File: src/rtl/io_bridge.sv
// io_bridge: bridge between the CPU data port and up to six memory-mapped
// peripherals, with a small interrupt controller and bus-error capture.
//
// Ports:
//   CLK, RST          clock (rising edge), asynchronous active-high reset
//   CPU_Addr/WD/WE/RE CPU byte address, write data, write and read strobes
//   CPU_RD            combinational read data (device, control reg, or all ones)
//   DEV_Addr          word index inside a device window (CPU_Addr[3:2])
//   DEV_WD            write data forwarded to every device
//   DEV_WE            one-hot per-device write strobe
//   DEV_RD            packed device read data, device k at [32k+31:32k]
//   DEV_Int           raw device interrupt requests
//   HWInt             registered masked pending interrupts, bits >= NDEV zero
//
// Control window (word index CPU_Addr[3:2]):
//   0 IMASK  R/W      1 IPEND  RO level / W1C edge
//   2 ERRADDR RO      3 ERRCNT saturating, any write clears
module io_bridge #(
  parameter int unsigned NDEV      = 2,
  parameter logic [31:0] BASE      = 32'h00007F00,
  parameter int unsigned NWORDS    = 3,
  parameter logic [31:0] CTRL_BASE = 32'h00007F80,
  parameter logic [5:0]  EDGE_MASK = 6'b000000
) (
  input  logic                 CLK,
  input  logic                 RST,
  input  logic [31:0]          CPU_Addr,
  input  logic [31:0]          CPU_WD,
  input  logic                 CPU_WE,
  input  logic                 CPU_RE,
  output logic [31:0]          CPU_RD,
  output logic [1:0]           DEV_Addr,
  output logic [31:0]          DEV_WD,
  output logic [NDEV-1:0]      DEV_WE,
  input  logic [32*NDEV-1:0]   DEV_RD,
  input  logic [NDEV-1:0]      DEV_Int,
  output logic [5:0]           HWInt
);

  logic [31:0]     addr_w;
  logic [1:0]      word;
  logic [NDEV-1:0] hit;
  logic            hit_c;
  logic            bus_err;
  logic            wr_ctrl;

  logic [NDEV-1:0] imask;
  logic [NDEV-1:0] pend;
  logic [NDEV-1:0] pend_next;
  logic [NDEV-1:0] int_q;
  logic [31:0]     erraddr;
  logic [7:0]      errcnt;
  logic [31:0]     ctrl_rd;
  logic [5:0]      hw_next;
  logic [NDEV-1:0] edge_ch;
  logic [NDEV-1:0] w1c;
  logic [NDEV-1:0] rise;

  assign addr_w   = {CPU_Addr[31:2], 2'b00};
  assign word     = CPU_Addr[3:2];
  assign DEV_Addr = word;
  assign DEV_WD   = CPU_WD;
  assign edge_ch  = EDGE_MASK[NDEV-1:0];

  // Address decode: each device window covers only its implemented words,
  // so addresses in the hole words fall through to the bus-error path.
  always_comb begin
    hit = '0;
    for (int unsigned k = 0; k < NDEV; k++) begin
      hit[k] = (addr_w >= BASE + 32'(16 * k)) &&
               (addr_w <  BASE + 32'(16 * k + 4 * NWORDS));
    end
  end

  assign hit_c   = (addr_w >= CTRL_BASE) && (addr_w < CTRL_BASE + 32'd16);
  assign bus_err = (CPU_WE | CPU_RE) & ~(|hit) & ~hit_c;
  assign wr_ctrl = CPU_WE & hit_c;
  assign DEV_WE  = hit & {NDEV{CPU_WE}};

  always_comb begin
    ctrl_rd = '0;
    case (word)
      2'd0:    ctrl_rd[NDEV-1:0] = imask;
      2'd1:    ctrl_rd[NDEV-1:0] = pend;
      2'd2:    ctrl_rd           = erraddr;
      default: ctrl_rd[7:0]      = errcnt;
    endcase
  end

  always_comb begin
    CPU_RD = '1;
    if (hit_c) CPU_RD = ctrl_rd;
    for (int unsigned k = 0; k < NDEV; k++) begin
      if (hit[k]) CPU_RD = DEV_RD[32*k +: 32];
    end
  end

  // Edge channels: a fresh rising edge in the same cycle as a W1C keeps
  // the bit set. Level channels simply track the raw request.
  assign w1c  = (wr_ctrl && word == 2'd1) ? CPU_WD[NDEV-1:0] : '0;
  assign rise = DEV_Int & ~int_q;

  always_comb begin
    pend_next = '0;
    for (int unsigned k = 0; k < NDEV; k++) begin
      if (edge_ch[k]) pend_next[k] = rise[k] | (pend[k] & ~w1c[k]);
      else            pend_next[k] = DEV_Int[k];
    end
  end

  always_comb begin
    hw_next = '0;
    hw_next[NDEV-1:0] = pend & imask;
  end

  always_ff @(posedge CLK or posedge RST) begin
    if (RST) begin
      imask   <= '1;
      pend    <= '0;
      int_q   <= '0;
      HWInt   <= '0;
      erraddr <= '0;
      errcnt  <= '0;
    end else begin
      int_q <= DEV_Int;
      pend  <= pend_next;
      HWInt <= hw_next;
      if (wr_ctrl && word == 2'd0) imask <= CPU_WD[NDEV-1:0];
      if (bus_err) erraddr <= CPU_Addr;
      // A control-window write is a hit, so clear and count never coincide.
      if (wr_ctrl && word == 2'd3)          errcnt <= '0;
      else if (bus_err && errcnt != 8'hFF)  errcnt <= errcnt + 8'd1;
    end
  end

endmodule

File: config.mk
export PLATFORM = asap7
export DESIGN_NAME = io_bridge
export DESIGN_NICKNAME = d
export VERILOG_FILES = /design/src/rtl/io_bridge.sv
export SDC_FILE = /design/constraint.sdc
export NUM_CORES = 1
export LEC_CHECK = 0
export BUFFER_PORTS_ARGS = -buffer_cell BUFx2_ASAP7_75t_R
export CAP_MARGIN = 30
export CORE_MARGIN = 1
export CORE_UTILIZATION = 48
export CORNER = WC
export CTS_BUF_LIST = BUFx16f_ASAP7_75t_R
export CTS_CLUSTER_SIZE = 10
export DETAILED_ROUTE_END_ITERATION = 8
export HOLD_SLACK_MARGIN = 8.0
export PLACE_DENSITY = 0.82
export SYNTH_ARGS = -nofsm -noshare
export SYNTH_HDL_FRONTEND = slang
export SYNTH_SLANG_ARGS = --single-unit
export TNS_END_PERCENT = 100
File: constraint.sdc
# times in ps, capacitances in fF
create_clock -name CLK -period 760 [get_ports CLK]
set_input_delay 76 -clock CLK [delete_from_list [all_inputs] [get_ports CLK]]
set_output_delay 76 -clock CLK [all_outputs]
set_load 1 [all_outputs]
# Word-level counts from Yosys, hierarchy flattened
# Index checks and enable logic that the tools add are counted.
[op_classes]
add_sub_neg = 1
order_cmp = 6
n_eq_ne = 4
muxes = 8
bitwise = 8
n_reduce_logical = 10
[ops]
columns = ["operator", "n"]
rows = [
  [">= comparator 32 x 15 -> 1 bit (second input constant)", 3],
  ["< comparator 32 x 15 -> 1 bit (second input constant)", 3],
  ["2-to-1 mux 32 bit", 3],
  ["2-to-1 mux 24 bit", 1],
  ["2-to-1 mux 8 bit", 2],
  ["case mux 6 bit (2 select lines)", 1],
  ["adder 8 x 1 -> 8 bit (second input constant)", 1],
  ["inequality test 8 bit (second input constant)", 1],
  ["logical AND 1 bit", 6],
  ["case mux 2 bit (3 select lines)", 1],
  ["AND 2 bit", 2],
  ["equality test 2 bit (second input constant)", 2],
  ["OR reduction 2 bit", 2],
  ["AND 1 bit", 3],
  ["equality test 2 x 1 -> 1 bit (second input constant)", 1],
  ["logical NOT 2 bit", 1],
  ["NOT 1 bit", 2],
  ["nonzero test 2 bit", 1],
  ["OR 1 bit", 1],
]
[word_totals]
regBits = 46
input_bits = 134
elab_cells = 42

# Depth between registers and ports, before layout
# Gate-level depths: netlist of run 1.
[logic_depth]
depth_word = 9
ltp_mapped = 9

# Worst setup path after synthesis of run 1
# No wires, ideal clock.
[synth_timing]
path_type = "input to output"
start = "input CPU_Addr[21]"
end = "output CPU_RD[0]"
arrival_time_ps = 494.5
required_time_ps = 684.0
path_slack_ps = 189.5
stages = 8
cell_sequence = "OR4x1 -> OR5x1 -> OR3x2 -> OR3x2 -> BUFx6f -> AO21x1 -> AO32x1 -> BUFx3"
[synth_via]
elab_chain_len = 5
elab_cells_between_ends = 12
classes_between = "order compare: 6; mux: 3; reduce/logical: 3"
[synth_rtl]
columns = ["item", "line_no", "source"]
rows = [
  ["from (decl)", "27", "input logic [31:0] CPU_Addr,"],
  [">= comparator 32 x 15 -> 1 bit / < comparator 32 x 15 -> 1 bit (equally long branches)", "75", "assign hit_c = (addr_w >= CTRL_BASE) && (addr_w < CTRL_BASE + 32'd16);"],
  ["logical AND 1 bit", "75", ""],
  ["2-to-1 mux 32 bit", "92", "if (hit_c) CPU_RD = ctrl_rd;"],
  ["2-to-1 mux 32 bit", "94", "if (hit[k]) CPU_RD = DEV_RD[32*k +: 32];"],
  ["2-to-1 mux 32 bit *", "94", ""],
  ["to (decl)", "31", "output logic [31:0] CPU_RD,"],
]
# Mark *: on every way between the ends. The rest lies on a longest branch, timed or not.

# Final worst setup path of run 1
[layout_timing]
start = "input CPU_Addr[21]"
end = "output CPU_RD[18]"
# The elaborated chain is that of the path after synthesis.

==> metrics.txt, run 1 <==
# TYPE chip_impl_metric gauge
chip_impl_metric{name="syn_inst",unit=""} 446
chip_impl_metric{name="totalNegativeSetupSlack",unit="ps"} 0
chip_impl_metric{name="grt_first_pass_wirelength",unit="um"} 2070
chip_impl_metric{name="overall_global_routing_usage",unit=""} 0.0982
chip_impl_metric{name="average_wire_per_standard_cell",unit="um"} 2.05
chip_impl_metric{name="grt_pass1_vias",unit=""} 4275
chip_impl_metric{name="cts.repair.resized",unit=""} 0
chip_impl_metric{name="drtIter0Drc",unit=""} 128
chip_impl_info{name="startpoint",value="CPU_Addr[21]"} 1
chip_impl_metric{name="grt.overflow.total",unit=""} 0
chip_impl_metric{name="ctsHtreeMaxLevel",unit=""} 2
chip_impl_metric{name="die_area",unit="um^2"} 157
chip_impl_metric{name="ys_seq_area_frac",unit=""} 0.327
chip_impl_info{name="ys_top_cells_by_count",value="67 x NAND2x1_ASAP7_75t_R, 62 x BUFx2_ASAP7_75t_R, 46 x AO21x1_ASAP7_75t_R, 46 x DFFASRHQNx1_ASAP7_75t_R, 36 x OA21x2_ASAP7_75t_R"} 1
chip_impl_metric{name="wl_m2",unit="um"} 437
chip_impl_metric{name="num-nets-final",unit=""} 686
chip_impl_metric{name="final.period_utilization",unit=""} 0.861
chip_impl_metric{name="maxCapViolCount",unit=""} 0
chip_impl_metric{name="layout_overhead_on_the_synthesized_area",unit="%"} 17.3
chip_impl_metric{name="max_slew.worst_pin.slew",unit="ps"} 219
chip_impl_info{name="status",value="complete, no violations"} 1
chip_impl_metric{name="p_switching",unit="W"} 0.0000508
chip_impl_metric{name="worst_hold_path_cell_count",unit=""} 1
chip_impl_metric{name="maxSlewViolCount",unit=""} 0
chip_impl_metric{name="clock_power_share",unit=""} 0.343
chip_impl_metric{name="timing.reg2reg.worst_path_depth",unit=""} 6
chip_impl_metric{name="die_x",unit="um"} 12.5
chip_impl_metric{name="floorplan.core_area",unit="um^2"} 107
chip_impl_metric{name="placementRows",unit=""} 38
chip_impl_metric{name="maxSlewHeadroom",unit=""} 0.316
chip_impl_info{name="min_delay_src",value="DEV_Int[1]"} 1
chip_impl_info{name="netlist_top_cells_area",value="DFFASRHQNx1_ASAP7_75t_R 33%, NAND2x1_ASAP7_75t_R 11%, BUFx2_ASAP7_75t_R 8.5%"} 1
chip_impl_metric{name="synth_cell_type_count",unit=""} 29
chip_impl_metric{name="placement.io_buffers",unit=""} 143
chip_impl_metric{name="layout-drive-gt1-share",unit=""} 0.398
chip_impl_metric{name="pin_count",unit=""} 208
chip_impl_info{name="clk_root_buffer_cell",value="BUFx16f_ASAP7_75t_R"} 1
chip_impl_info{name="kind_of_start_point_of_the_critical_path",value="primary input"} 1
chip_impl_metric{name="tritoncts.num_buffers",unit=""} 5
chip_impl_info{name="synth_flop_cell",value="DFFASRHQNx1_ASAP7_75t_R"} 1
chip_impl_metric{name="latest_clock_arrival_within_the_worst_skew_pair",unit="ps"} 56
chip_impl_info{name="cp-end-kind",value="primary output"} 1
chip_impl_metric{name="cts_setup_buffers",unit=""} 0
chip_impl_metric{name="netlist_area",unit="um^2"} 53.3
chip_impl_info{name="rsz0062_at_grt",value="no"} 1
chip_impl_metric{name="finClkSkew",unit="ps"} 3.09
chip_impl_metric{name="final-hold-violation-count",unit=""} 0
chip_impl_metric{name="vias_per_cell",unit=""} 7.06
chip_impl_metric{name="fin_crit",unit="ps"} 654
chip_impl_metric{name="num_antenna_cells",unit=""} 0
chip_impl_metric{name="post_cts_hold_buffer_count",unit=""} 0
chip_impl_metric{name="total_leakage_power",unit="nW"} 647
chip_impl_metric{name="m3_length",unit="um"} 577
chip_impl_metric{name="cts-root-to-sink-buffers",unit=""} 2
chip_impl_metric{name="clk_pin_slew",unit="ps"} 17
chip_impl_metric{name="critical_path_arrival",unit="ps"} 578
chip_impl_metric{name="antenna_violation_net_count_after_detailed_routing",unit=""} 0
chip_impl_metric{name="cts.sinks",unit=""} 46
chip_impl_metric{name="worst-endpoint-required",unit="ps"} 684
chip_impl_metric{name="fraction_of_registers_with_async_set_or_reset_after_synthesis",unit=""} 1.00
chip_impl_metric{name="yosys_warnings",unit=""} 1
chip_impl_metric{name="p_seq_frac",unit=""} 0.396
chip_impl_metric{name="grt_max_degree",unit=""} 35
chip_impl_metric{name="final_report_setup_violation_count",unit=""} 0
chip_impl_metric{name="floorplan.initialDensity",unit=""} 0.496
chip_impl_info{name="tritoncts",value="done"} 1
chip_impl_metric{name="final.hold.worst_slack",unit="ps"} 21.2
chip_impl_metric{name="cellPowerDensity",unit="nW/um^2"} 2720
chip_impl_info{name="post-synth-top-area-cell",value="DFFASRHQNx1_ASAP7_75t_R"} 1
chip_impl_metric{name="average_cell_area_after_synthesis",unit="um^2"} 0.120
chip_impl_info{name="rr_startpoint",value="errcnt[4]$_DFFE_PP0P_"} 1
chip_impl_info{name="worst-setup-path-type",value="in2out"} 1
chip_impl_info{name="synth_most_common_cell",value="NAND2x1_ASAP7_75t_R"} 1
chip_impl_metric{name="power.ir.vdd_worst",unit="mV"} 2.27
chip_impl_info{name="holdCritPathClass",value="in2reg"} 1
chip_impl_metric{name="gpl.final_weighted_congestion",unit=""} 0.587
chip_impl_metric{name="detailedPlacementHpwl",unit="um"} 991
chip_impl_metric{name="share_comb_of_total_power",unit=""} 0.261
chip_impl_metric{name="drc",unit=""} 0
chip_impl_metric{name="netlist.area_leader.share",unit=""} 0.327
chip_impl_metric{name="die_height",unit="um"} 12.5
chip_impl_metric{name="fillers",unit=""} 557
chip_impl_metric{name="routed-via-count",unit=""} 4439
chip_impl_metric{name="internal_power_consumption",unit="W"} 0.000119
chip_impl_metric{name="design_area",unit="um^2"} 62.6
chip_impl_metric{name="area_after_detailed_placement",unit="um^2"} 60.8
chip_impl_metric{name="worst-path-max-fanout",unit=""} 32
chip_impl_metric{name="detail_route.wirelength",unit="um"} 1290
chip_impl_metric{name="max_freq",unit="GHz"} 1.53
chip_impl_metric{name="wl_m4",unit="um"} 180
chip_impl_metric{name="fraction_of_power_spent_switching_nets",unit=""} 0.298
chip_impl_metric{name="synth.ff_latch_count",unit=""} 46
chip_impl_metric{name="total_iterations_of_the_first_detailed_routing_run",unit=""} 4
==> flip-flops by register name, summed over array words and instances (netlist names) <==
name     count
errcnt       8
pend         2
HWInt        2
erraddr     32
imask        2
==> kinds of logic (layout without fill, tap and decap cells) <==
| group | count (synthesis) | in the layout | share of synthesized area |
|---|---|---|---|
| xor gates and xnor gates | 1 | 1 | 0.00301 |
| DFF | 46 | 46 | 0.327 |
| buffers and inverters | 122 | 181 | 0.169 |
| other | 2 | 50 | 0.00164 |
| and+or+nand+nor | 151 | 151 | 0.262 |
| AOI/OAI and AO/OA | 124 | 124 | 0.237 |
==> power by group through the flow <==
stage                     logic (W)  clock network, W  registers [W]
after detailed placement  0.0000440                 0      0.0000681
after global placement    0.0000434                 0      0.0000678
final                     0.0000445         0.0000584      0.0000675
after global routing      0.0000470         0.0000601      0.0000681
after CTS                 0.0000442         0.0000586      0.0000674
after floorplan           0.0000367                 0      0.0000669
==> cell usage in the layout (no fill, tap or decap), types with 2 or more instances in the layout <==
cell / Yosys / routed
INVx3_ASAP7_75t_R: 0 / 2
INVx2_ASAP7_75t_R: 0 / 2
AO21x1_ASAP7_75t_R: 46 / 45
OR2x2_ASAP7_75t_R: 7 / 7
BUFx5_ASAP7_75t_R: 0 / 2
TIELOx1_ASAP7_75t_R: 1 / 4
BUFx2_ASAP7_75t_R: 62 / 148
OA21x2_ASAP7_75t_R: 36 / 36
AND2x2_ASAP7_75t_R: 6 / 6
NOR2x1_ASAP7_75t_R: 10 / 10
BUFx16f_ASAP7_75t_R: 0 / 5
OR3x1_ASAP7_75t_R: 32 / 32
OR4x1_ASAP7_75t_R: 9 / 9
TIEHIx1_ASAP7_75t_R: 1 / 46
INVx1_ASAP7_75t_R: 22 / 21
OR3x2_ASAP7_75t_R: 2 / 2
AO32x1_ASAP7_75t_R: 32 / 32
OAI21x1_ASAP7_75t_R: 5 / 5
NAND2x1_ASAP7_75t_R: 67 / 67
DFFASRHQNx1_ASAP7_75t_R: 46 / 46
NOR3x1_ASAP7_75t_R: 5 / 5
OA211x2_ASAP7_75t_R: 4 / 4
AND4x1_ASAP7_75t_R: 2 / 2
AND3x1_ASAP7_75t_R: 6 / 6
==> critical path: stages <==
cell,delay [ps]
BUFx2_ASAP7_75t_R,26
OR4x1_ASAP7_75t_R,58
OR5x1_ASAP7_75t_R,86
OR3x2_ASAP7_75t_R,74
OR3x2_ASAP7_75t_R,118
AO21x1_ASAP7_75t_R,54
AO32x1_ASAP7_75t_R,48
BUFx2_ASAP7_75t_R,33
==> area by class of cell <==
class,instances,area (um^2),share of cell area
multi-input combinational,276,26.8,0.428
clock inverter,3,0.204,0.00326
inverter,22,0.977,0.0156
clock buffer,5,1.60,0.0256
sequential,46,17.4,0.279
tie,50,2.19,0.0349
timing repair buffer,151,11.2,0.178
tap,76,2.22,0.0354
==> per-stage QoR <==
step	setup WS (ps)	utilization	total power, W	cells
after detailed placement	109	0.565	0.000112	621
final	106	0.582	0.000170	629
after CTS	108	0.582	0.000170	629
after global routing	95.3	0.582	0.000175	629
after global placement	119	0.565	0.000111	621
after floorplan	189	-	0.000104	494
==> worst paths after layout <==
check                                                to  slack, ps
worst max-delay path                         CPU_RD[18]        106
worst min-delay path                  pend[1]$_DFF_PP0_         21
worst max register to register    errcnt[1]$_DFFE_PP0P_        325
worst min register to register       HWInt[1]$_DFF_PP0_         88
max in group asynchronous          imask[1]$_DFFE_PP1P_        495
min in group asynchronous       erraddr[24]$_DFFE_PP0P_         66
==> routing by layer <==
metal,track usage,part of all wire,up-vias
M7,0,0,-
M6,0.000786,0,0
M5,0.0491,0.071,4
M4,0.0344,0.14,124
M3,0.181,0.45,414
M2,0.220,0.34,2253
M1,-,-,1644
Note: power is estimated with default switching activity, not from simulation.
==> run 2, diff against run 1 <==
- clock period: 760 -> 830 ps (I/O delays scaled with it)
==> run 2 against run 1 <==
Flip-flop and latch count unchanged. Clock power is 13% lower. Clock skew decreased by 0.70 ps. Die area unchanged. Total power fell by 10%. Critical path depth stayed put. Sequential power shrank 8.1%. Global-route usage is 0.36 points lower. First-iteration DRC count shrank 9.4%. Cell area is 0.37% lower. Critical endpoint is now CPU_RD[3].
==> metrics.txt, run 2 (synthesis gave the netlist of run 1 again) <==
# TYPE chip_impl_metric gauge
chip_impl_info{name="status",value="complete, no violations"} 1
chip_impl_metric{name="floorplan.core_area",unit="um^2"} 107
chip_impl_metric{name="fraction_of_power_spent_switching_nets",unit=""} 0.290
chip_impl_metric{name="gpl.final_weighted_congestion",unit=""} 0.585
chip_impl_metric{name="maxSlewViolCount",unit=""} 0
chip_impl_metric{name="cellPowerDensity",unit="nW/um^2"} 2460
chip_impl_metric{name="grt_pass1_vias",unit=""} 4201
chip_impl_metric{name="cts.repair.resized",unit=""} 0
chip_impl_metric{name="pin_count",unit=""} 208
chip_impl_metric{name="die_x",unit="um"} 12.5
chip_impl_metric{name="detailedPlacementHpwl",unit="um"} 971
chip_impl_metric{name="wl_m4",unit="um"} 173
chip_impl_metric{name="finClkSkew",unit="ps"} 2.39
chip_impl_metric{name="die_height",unit="um"} 12.5
chip_impl_metric{name="grt_max_degree",unit=""} 61
chip_impl_metric{name="share_comb_of_total_power",unit=""} 0.265
chip_impl_metric{name="final_report_setup_violation_count",unit=""} 0
chip_impl_metric{name="total_iterations_of_the_first_detailed_routing_run",unit=""} 4
chip_impl_metric{name="final.period_utilization",unit=""} 0.802
chip_impl_metric{name="cts-root-to-sink-buffers",unit=""} 2
chip_impl_metric{name="cts_setup_buffers",unit=""} 0
chip_impl_info{name="highest_count_cells_in_the_layout_ignoring_fill_and_taps",value="150 x BUFx2_ASAP7_75t_R, 67 x NAND2x1_ASAP7_75t_R, 46 x DFFASRHQNx1_ASAP7_75t_R, 46 x TIEHIx1_ASAP7_75t_R, 45 x AO21x1_ASAP7_75t_R"} 1
chip_impl_metric{name="floorplan.initialDensity",unit=""} 0.496
chip_impl_metric{name="worst-endpoint-required",unit="ps"} 747
chip_impl_metric{name="fin_crit",unit="ps"} 666
chip_impl_info{name="kind_of_start_point_of_the_critical_path",value="primary input"} 1
chip_impl_metric{name="final-hold-violation-count",unit=""} 0
chip_impl_info{name="rsz0062_at_grt",value="no"} 1
chip_impl_metric{name="ctsHtreeMaxLevel",unit=""} 2
chip_impl_metric{name="totalNegativeSetupSlack",unit="ps"} 0
chip_impl_info{name="clk_root_buffer_cell",value="BUFx16f_ASAP7_75t_R"} 1
chip_impl_metric{name="maxSlewHeadroom",unit=""} 0.309
chip_impl_info{name="mostFrequentLayoutCell",value="BUFx2_ASAP7_75t_R"} 1
chip_impl_metric{name="placementRows",unit=""} 38
chip_impl_metric{name="maxCapViolCount",unit=""} 0
chip_impl_metric{name="routed-via-count",unit=""} 4430
chip_impl_metric{name="m3_length",unit="um"} 555
chip_impl_metric{name="num-nets-final",unit=""} 686
chip_impl_metric{name="area_after_detailed_placement",unit="um^2"} 60.7
chip_impl_metric{name="drc",unit=""} 0
chip_impl_metric{name="grt_first_pass_wirelength",unit="um"} 2000
chip_impl_info{name="worst-setup-path-type",value="in2out"} 1
chip_impl_metric{name="worst-path-max-fanout",unit=""} 32
chip_impl_metric{name="max_freq",unit="GHz"} 1.50
chip_impl_metric{name="layout_overhead_on_the_synthesized_area",unit="%"} 16.9
chip_impl_metric{name="average_wire_per_standard_cell",unit="um"} 2.02
chip_impl_metric{name="post_cts_hold_buffer_count",unit=""} 0
chip_impl_metric{name="critical_path_arrival",unit="ps"} 583
chip_impl_metric{name="cts.sinks",unit=""} 46
chip_impl_metric{name="clock_power_share",unit=""} 0.331
chip_impl_metric{name="final_util",unit=""} 0.580
chip_impl_metric{name="drtIter0Drc",unit=""} 116
chip_impl_metric{name="grt.overflow.total",unit=""} 0
chip_impl_metric{name="latest_clock_arrival_within_the_worst_skew_pair",unit="ps"} 55
chip_impl_metric{name="post-layout-total-power",unit="W"} 0.000153
chip_impl_metric{name="largest_register_ff_count",unit=""} 32
chip_impl_metric{name="p_switching",unit="W"} 0.0000445
chip_impl_metric{name="overall_global_routing_usage",unit=""} 0.0946
chip_impl_metric{name="internal_power_consumption",unit="W"} 0.000108
chip_impl_metric{name="detail_route.wirelength",unit="um"} 1270
chip_impl_info{name="tritoncts",value="done"} 1
chip_impl_metric{name="vias_per_cell",unit=""} 7.07
chip_impl_metric{name="tritoncts.num_buffers",unit=""} 5
chip_impl_metric{name="total_leakage_power",unit="nW"} 640
chip_impl_metric{name="p_seq_frac",unit=""} 0.404
chip_impl_metric{name="placement.io_buffers",unit=""} 143
chip_impl_info{name="register_with_the_most_flip_flops",value="erraddr"} 1
chip_impl_metric{name="layout-drive-gt1-share",unit=""} 0.396
chip_impl_metric{name="die_area",unit="um^2"} 157
chip_impl_metric{name="max_slew.worst_pin.slew",unit="ps"} 221
chip_impl_metric{name="antenna_violation_net_count_after_detailed_routing",unit=""} 0
chip_impl_metric{name="design_area",unit="um^2"} 62.3
chip_impl_metric{name="power.ir.vdd_worst",unit="mV"} 0.999
chip_impl_info{name="cp-end-kind",value="primary output"} 1
chip_impl_metric{name="clk_pin_slew",unit="ps"} 15
chip_impl_metric{name="wl_m2",unit="um"} 445
chip_impl_info{name="holdCritPathClass",value="in2reg"} 1
chip_impl_metric{name="num_antenna_cells",unit=""} 0
chip_impl_info{name="reg.largest.list",value="erraddr: 32 flops, errcnt: 8 flops"} 1
-- run 2: worst max-delay path: stages --
cell                delay (ps)
BUFx2_ASAP7_75t_R           26
OR4x1_ASAP7_75t_R           59
OR5x1_ASAP7_75t_R           86
OR3x2_ASAP7_75t_R           73
OR3x2_ASAP7_75t_R          116
AO21x1_ASAP7_75t_R          52
AO32x1_ASAP7_75t_R          46
BUFx2_ASAP7_75t_R           32
-- run 2: power groups by stage --
stage	registers [W]	logic (W)	clock network, W
after floorplan	0.0000613	0.0000336	0
after global placement	0.0000621	0.0000396	0
after detailed placement	0.0000625	0.0000403	0
after CTS	0.0000619	0.0000404	0.0000509
after global routing	0.0000625	0.0000428	0.0000525
final	0.0000620	0.0000405	0.0000507
-- run 2: area by class of cell --
| class | count | area, um^2 |
|---|---|---|
| clock buffers | 5 | 1.60 |
| clock inverters | 1 | 0.0583 |
| fillers | 564 | 45.1 |
| inverters | 22 | 0.977 |
| multi-input cells | 276 | 26.8 |
| flip-flops and latches | 46 | 17.4 |
| well taps | 76 | 2.22 |
| tie cells | 50 | 2.19 |
| repair buffers | 151 | 11.1 |
-- run 2: path summary, 6_finish.rpt --
check                      slack, ps  cells past startpoint                 endpoint             startpoint
max in group asynchronous        598                      3  erraddr[10]$_DFFE_PP0P_                    RST
setup reg to reg                 398                      6    errcnt[1]$_DFFE_PP0P_  errcnt[4]$_DFFE_PP0P_
min in group asynchronous         73                      2  erraddr[24]$_DFFE_PP0P_                    RST
hold / removal                    30                      1        pend[1]$_DFF_PP0_             DEV_Int[1]
hold reg to reg                   87                      1       HWInt[1]$_DFF_PP0_      pend[1]$_DFF_PP0_
setup / recovery                 164                      8                CPU_RD[3]           CPU_Addr[21]
-- run 2: metal layers --
metal  global-route usage  share of wire  up-vias
M1                      -              -     1642
M2                  0.215           0.35     2275
M3                  0.170           0.44      383
M4                 0.0354           0.14      126
M5                 0.0481          0.070        4
M6               0.000786              0        0
M7                      0              0        -
-- run 2: metrics by stage --
| step | worst slack, ps | std cells | hold WS (ps) |
|---|---|---|---|
| floorplan | 245 | 494 | 64.1 |
| global placement | 177 | 621 | 87.2 |
| detailed placement | 170 | 621 | 88.0 |
| CTS | 167 | 627 | 29.0 |
| global route | 150 | 627 | 28.6 |
| finish | 164 | 627 | 29.6 |
==> run 3, diff against run 2 <==
- CORE_UTILIZATION: 48 -> 44
- PLACE_DENSITY: 0.82 -> 0.8
- clock period: 830 -> 610 ps (I/O delays scaled with it)
==> run 3 against run 2 <==
Hold slack better by 3.5 ps. Final cell count rose by 2.4%. Global-route usage shrank 0.23 points. Combinational power is 38% higher. Critical endpoint is now CPU_RD[26].
==> metrics.txt, run 3 (synthesis gave the netlist of run 1 again) <==
# TYPE chip_impl_metric gauge
chip_impl_metric{name="drtIter0Drc",unit=""} 75
chip_impl_info{name="timing.critical_path.cells",value="BUFx2 -> OR4x1 -> OR5x1 -> OR3x2 -> OR3x2 -> BUFx2 -> AO21x1 -> AO32x1 -> BUFx2"} 1
chip_impl_metric{name="critPathBufInv",unit=""} 3
chip_impl_metric{name="final-hold-violation-count",unit=""} 0
chip_impl_metric{name="floorplan.initialDensity",unit=""} 0.450
chip_impl_metric{name="die_height",unit="um"} 13.0
chip_impl_metric{name="antenna_violation_net_count_after_detailed_routing",unit=""} 0
chip_impl_info{name="min_delay_src",value="DEV_Int[1]"} 1
chip_impl_metric{name="maxCapViolCount",unit=""} 0
chip_impl_info{name="rsz0062_at_grt",value="yes"} 1
chip_impl_metric{name="average_wire_per_standard_cell",unit="um"} 2.05
chip_impl_info{name="worst-setup-path-type",value="in2out"} 1
chip_impl_metric{name="placement.io_buffers",unit=""} 143
chip_impl_metric{name="gpl.final_weighted_congestion",unit=""} 0.543
chip_impl_metric{name="worst_hold_path_cell_count",unit=""} 2
chip_impl_info{name="r2r-end",value="errcnt[2]$_DFFE_PP0P_"} 1
chip_impl_metric{name="clk_pin_slew",unit="ps"} 16
chip_impl_info{name="tritoncts",value="done"} 1
chip_impl_metric{name="cellPowerDensity",unit="nW/um^2"} 3350
chip_impl_metric{name="finClkSkew",unit="ps"} 3.19
chip_impl_info{name="mostFrequentLayoutCell",value="BUFx2_ASAP7_75t_R"} 1
chip_impl_metric{name="detailedPlacementHpwl",unit="um"} 1030
chip_impl_metric{name="power.ir.vdd_worst",unit="mV"} 1.67
chip_impl_metric{name="layout-drive-gt1-share",unit=""} 0.409
chip_impl_metric{name="crit_path_max_incr_delay",unit="ps"} 85
chip_impl_info{name="highest_count_cells_in_the_layout_ignoring_fill_and_taps",value="152 x BUFx2_ASAP7_75t_R, 67 x NAND2x1_ASAP7_75t_R, 46 x DFFASRHQNx1_ASAP7_75t_R, 46 x TIEHIx1_ASAP7_75t_R, 45 x AO21x1_ASAP7_75t_R"} 1
chip_impl_metric{name="worst-endpoint-required",unit="ps"} 549
chip_impl_metric{name="drc",unit=""} 0
chip_impl_info{name="kind_of_start_point_of_the_critical_path",value="primary input"} 1
chip_impl_metric{name="grt.overflow.total",unit=""} 0
chip_impl_metric{name="cts_setup_buffers",unit=""} 0
chip_impl_metric{name="maxSlewHeadroom",unit=""} 0.340
chip_impl_metric{name="total_leakage_power",unit="nW"} 668
chip_impl_metric{name="tritoncts.num_buffers",unit=""} 5
chip_impl_metric{name="fin_crit",unit="ps"} 596
chip_impl_metric{name="grt_first_pass_wirelength",unit="um"} 2030
chip_impl_info{name="clk_root_buffer_cell",value="BUFx16f_ASAP7_75t_R"} 1
chip_impl_metric{name="cts-root-to-sink-buffers",unit=""} 2
chip_impl_info{name="register_with_the_most_flip_flops",value="erraddr"} 1
chip_impl_metric{name="num_antenna_cells",unit=""} 0
chip_impl_metric{name="max_freq",unit="GHz"} 1.68
chip_impl_metric{name="overall_global_routing_usage",unit=""} 0.0923
chip_impl_metric{name="critical_path_arrival",unit="ps"} 535
chip_impl_metric{name="max_slew.worst_pin.slew",unit="ps"} 211
chip_impl_info{name="hold_end",value="pend[1]$_DFF_PP0_"} 1
chip_impl_info{name="startpoint",value="CPU_Addr[21]"} 1
chip_impl_metric{name="design_area",unit="um^2"} 63.5
chip_impl_metric{name="floorplan.core_area",unit="um^2"} 118
chip_impl_info{name="status",value="complete, no violations"} 1
chip_impl_info{name="critical-path-slowest-cell",value="OR5x1_ASAP7_75t_R"} 1
chip_impl_metric{name="latest_clock_arrival_within_the_worst_skew_pair",unit="ps"} 56
chip_impl_metric{name="cts.repair.resized",unit=""} 0
chip_impl_info{name="critical-path-top-cell-by-count",value="BUFx2_ASAP7_75t_R"} 1
chip_impl_metric{name="timing.reg2reg.worst_path_depth",unit=""} 6
chip_impl_metric{name="final.period_utilization",unit=""} 0.976
chip_impl_info{name="reg.largest.list",value="erraddr: 32 flops, errcnt: 8 flops"} 1
chip_impl_metric{name="placementRows",unit=""} 40
chip_impl_metric{name="die_area",unit="um^2"} 169
chip_impl_metric{name="grt_max_degree",unit=""} 41
chip_impl_metric{name="routed-via-count",unit=""} 4465
chip_impl_metric{name="maxSlewViolCount",unit=""} 0
chip_impl_metric{name="cts.sinks",unit=""} 46
chip_impl_info{name="rr_startpoint",value="errcnt[1]$_DFFE_PP0P_"} 1
chip_impl_metric{name="area_after_detailed_placement",unit="um^2"} 61.5
chip_impl_metric{name="final_report_setup_violation_count",unit=""} 0
chip_impl_metric{name="layout_overhead_on_the_synthesized_area",unit="%"} 19.0
chip_impl_metric{name="vias_per_cell",unit=""} 6.95
chip_impl_metric{name="total_iterations_of_the_first_detailed_routing_run",unit=""} 4
chip_impl_metric{name="worst-path-max-fanout",unit=""} 12
chip_impl_info{name="top_family_by_delay_on_critical_path",value="simple AND/OR/NAND/NOR gates"} 1
chip_impl_metric{name="num-nets-final",unit=""} 695
chip_impl_metric{name="r2r_slack",unit="ps"} 170
chip_impl_metric{name="detail_route.wirelength",unit="um"} 1310
chip_impl_metric{name="ctsHtreeMaxLevel",unit=""} 2
chip_impl_info{name="cp-end-kind",value="primary output"} 1
chip_impl_metric{name="largest_register_ff_count",unit=""} 32
chip_impl_info{name="holdCritPathClass",value="in2reg"} 1
chip_impl_metric{name="grt_pass1_vias",unit=""} 4312
chip_impl_metric{name="die_x",unit="um"} 13.0
chip_impl_metric{name="pin_count",unit=""} 208
chip_impl_metric{name="totalNegativeSetupSlack",unit="ps"} 0
[run 3: cell count changes in the layout (fill, tap and decap cells not counted), sizes merged]
cell,previous run,this run
INV,23,25
BUF,156,165
[run 3: worst register-to-register path: stages, from the launching register on]
cell and delay [ps]:
DFFASRHQNx1_ASAP7_75t_R 122, OR3x1_ASAP7_75t_R 75, NOR3x1_ASAP7_75t_R 50, OR3x1_ASAP7_75t_R 40, AO21x1_ASAP7_75t_R 41, OR3x1_ASAP7_75t_R 42
AND3x1_ASAP7_75t_R 40
[run 3: report_power, final]
part	internal, W	switching (W)	total (W)
registers	0.0000735	0.0000106	0.0000842
clock network	0.0000454	0.0000271	0.0000725
logic	0.0000293	0.0000261	0.0000559
[run 3: how the worst max path moves through the flow]
| stage | to | slack (ps) | cells after the start |
|---|---|---|---|
| 2_1_floorplan | CPU_RD[0] | 69 | 8 |
| 3_3_place_gp | CPU_RD[21] | 21 | 9 |
| 3_5_place_dp | CPU_RD[21] | 16 | 9 |
| 4_1_cts | CPU_RD[21] | 14 | 9 |
| 5_1_grt | CPU_RD[4] | -0.7 | 9 |
| 6_report | CPU_RD[26] | 14 | 9 |
[run 3: area by class of cell]
| class | instances | area, um^2 |
|---|---|---|
| Tap cell | 80 | 2.33 |
| Tie cell | 50 | 2.19 |
| Clock inverter | 3 | 0.190 |
| Inverter | 22 | 0.991 |
| Clock buffer | 5 | 1.60 |
| Fill cell | 635 | 54.9 |
| Timing Repair Buffer | 160 | 12.0 |
| Multi-Input combinational cell | 276 | 26.8 |
| Sequential cell | 46 | 17.4 |
[run 3: layer usage]
layer / wire (um) / vias to the layer above / global-route usage
M7: 0 / - / 0
M6: 3 / 0 / 0.00263
M5: 93 / 10 / 0.0393
M4: 171 / 143 / 0.0369
M3: 623 / 345 / 0.183
M2: 422 / 2305 / 0.193
M1: - / 1662 / -
[run 3: repair_timing]
item / CTS / global route
hold endpoints to repair: 2 / 0
hold buffers: 2 / 0
setup endpoints to repair: 0 / 1
[run 3: metrics by stage]
step	instances	utilization	hold slack (ps)	power (W)	setup slack, ps
floorplan	494	-	42.1	0.000129	69.5
global placement	632	0.520	67.8	0.000139	20.9
detailed placement	632	0.520	67.9	0.000140	15.7
CTS	642	0.536	32.4	0.000213	14.1
global route	642	0.536	32.0	0.000218	-0.699
finish	642	0.536	33.1	0.000213	14.5
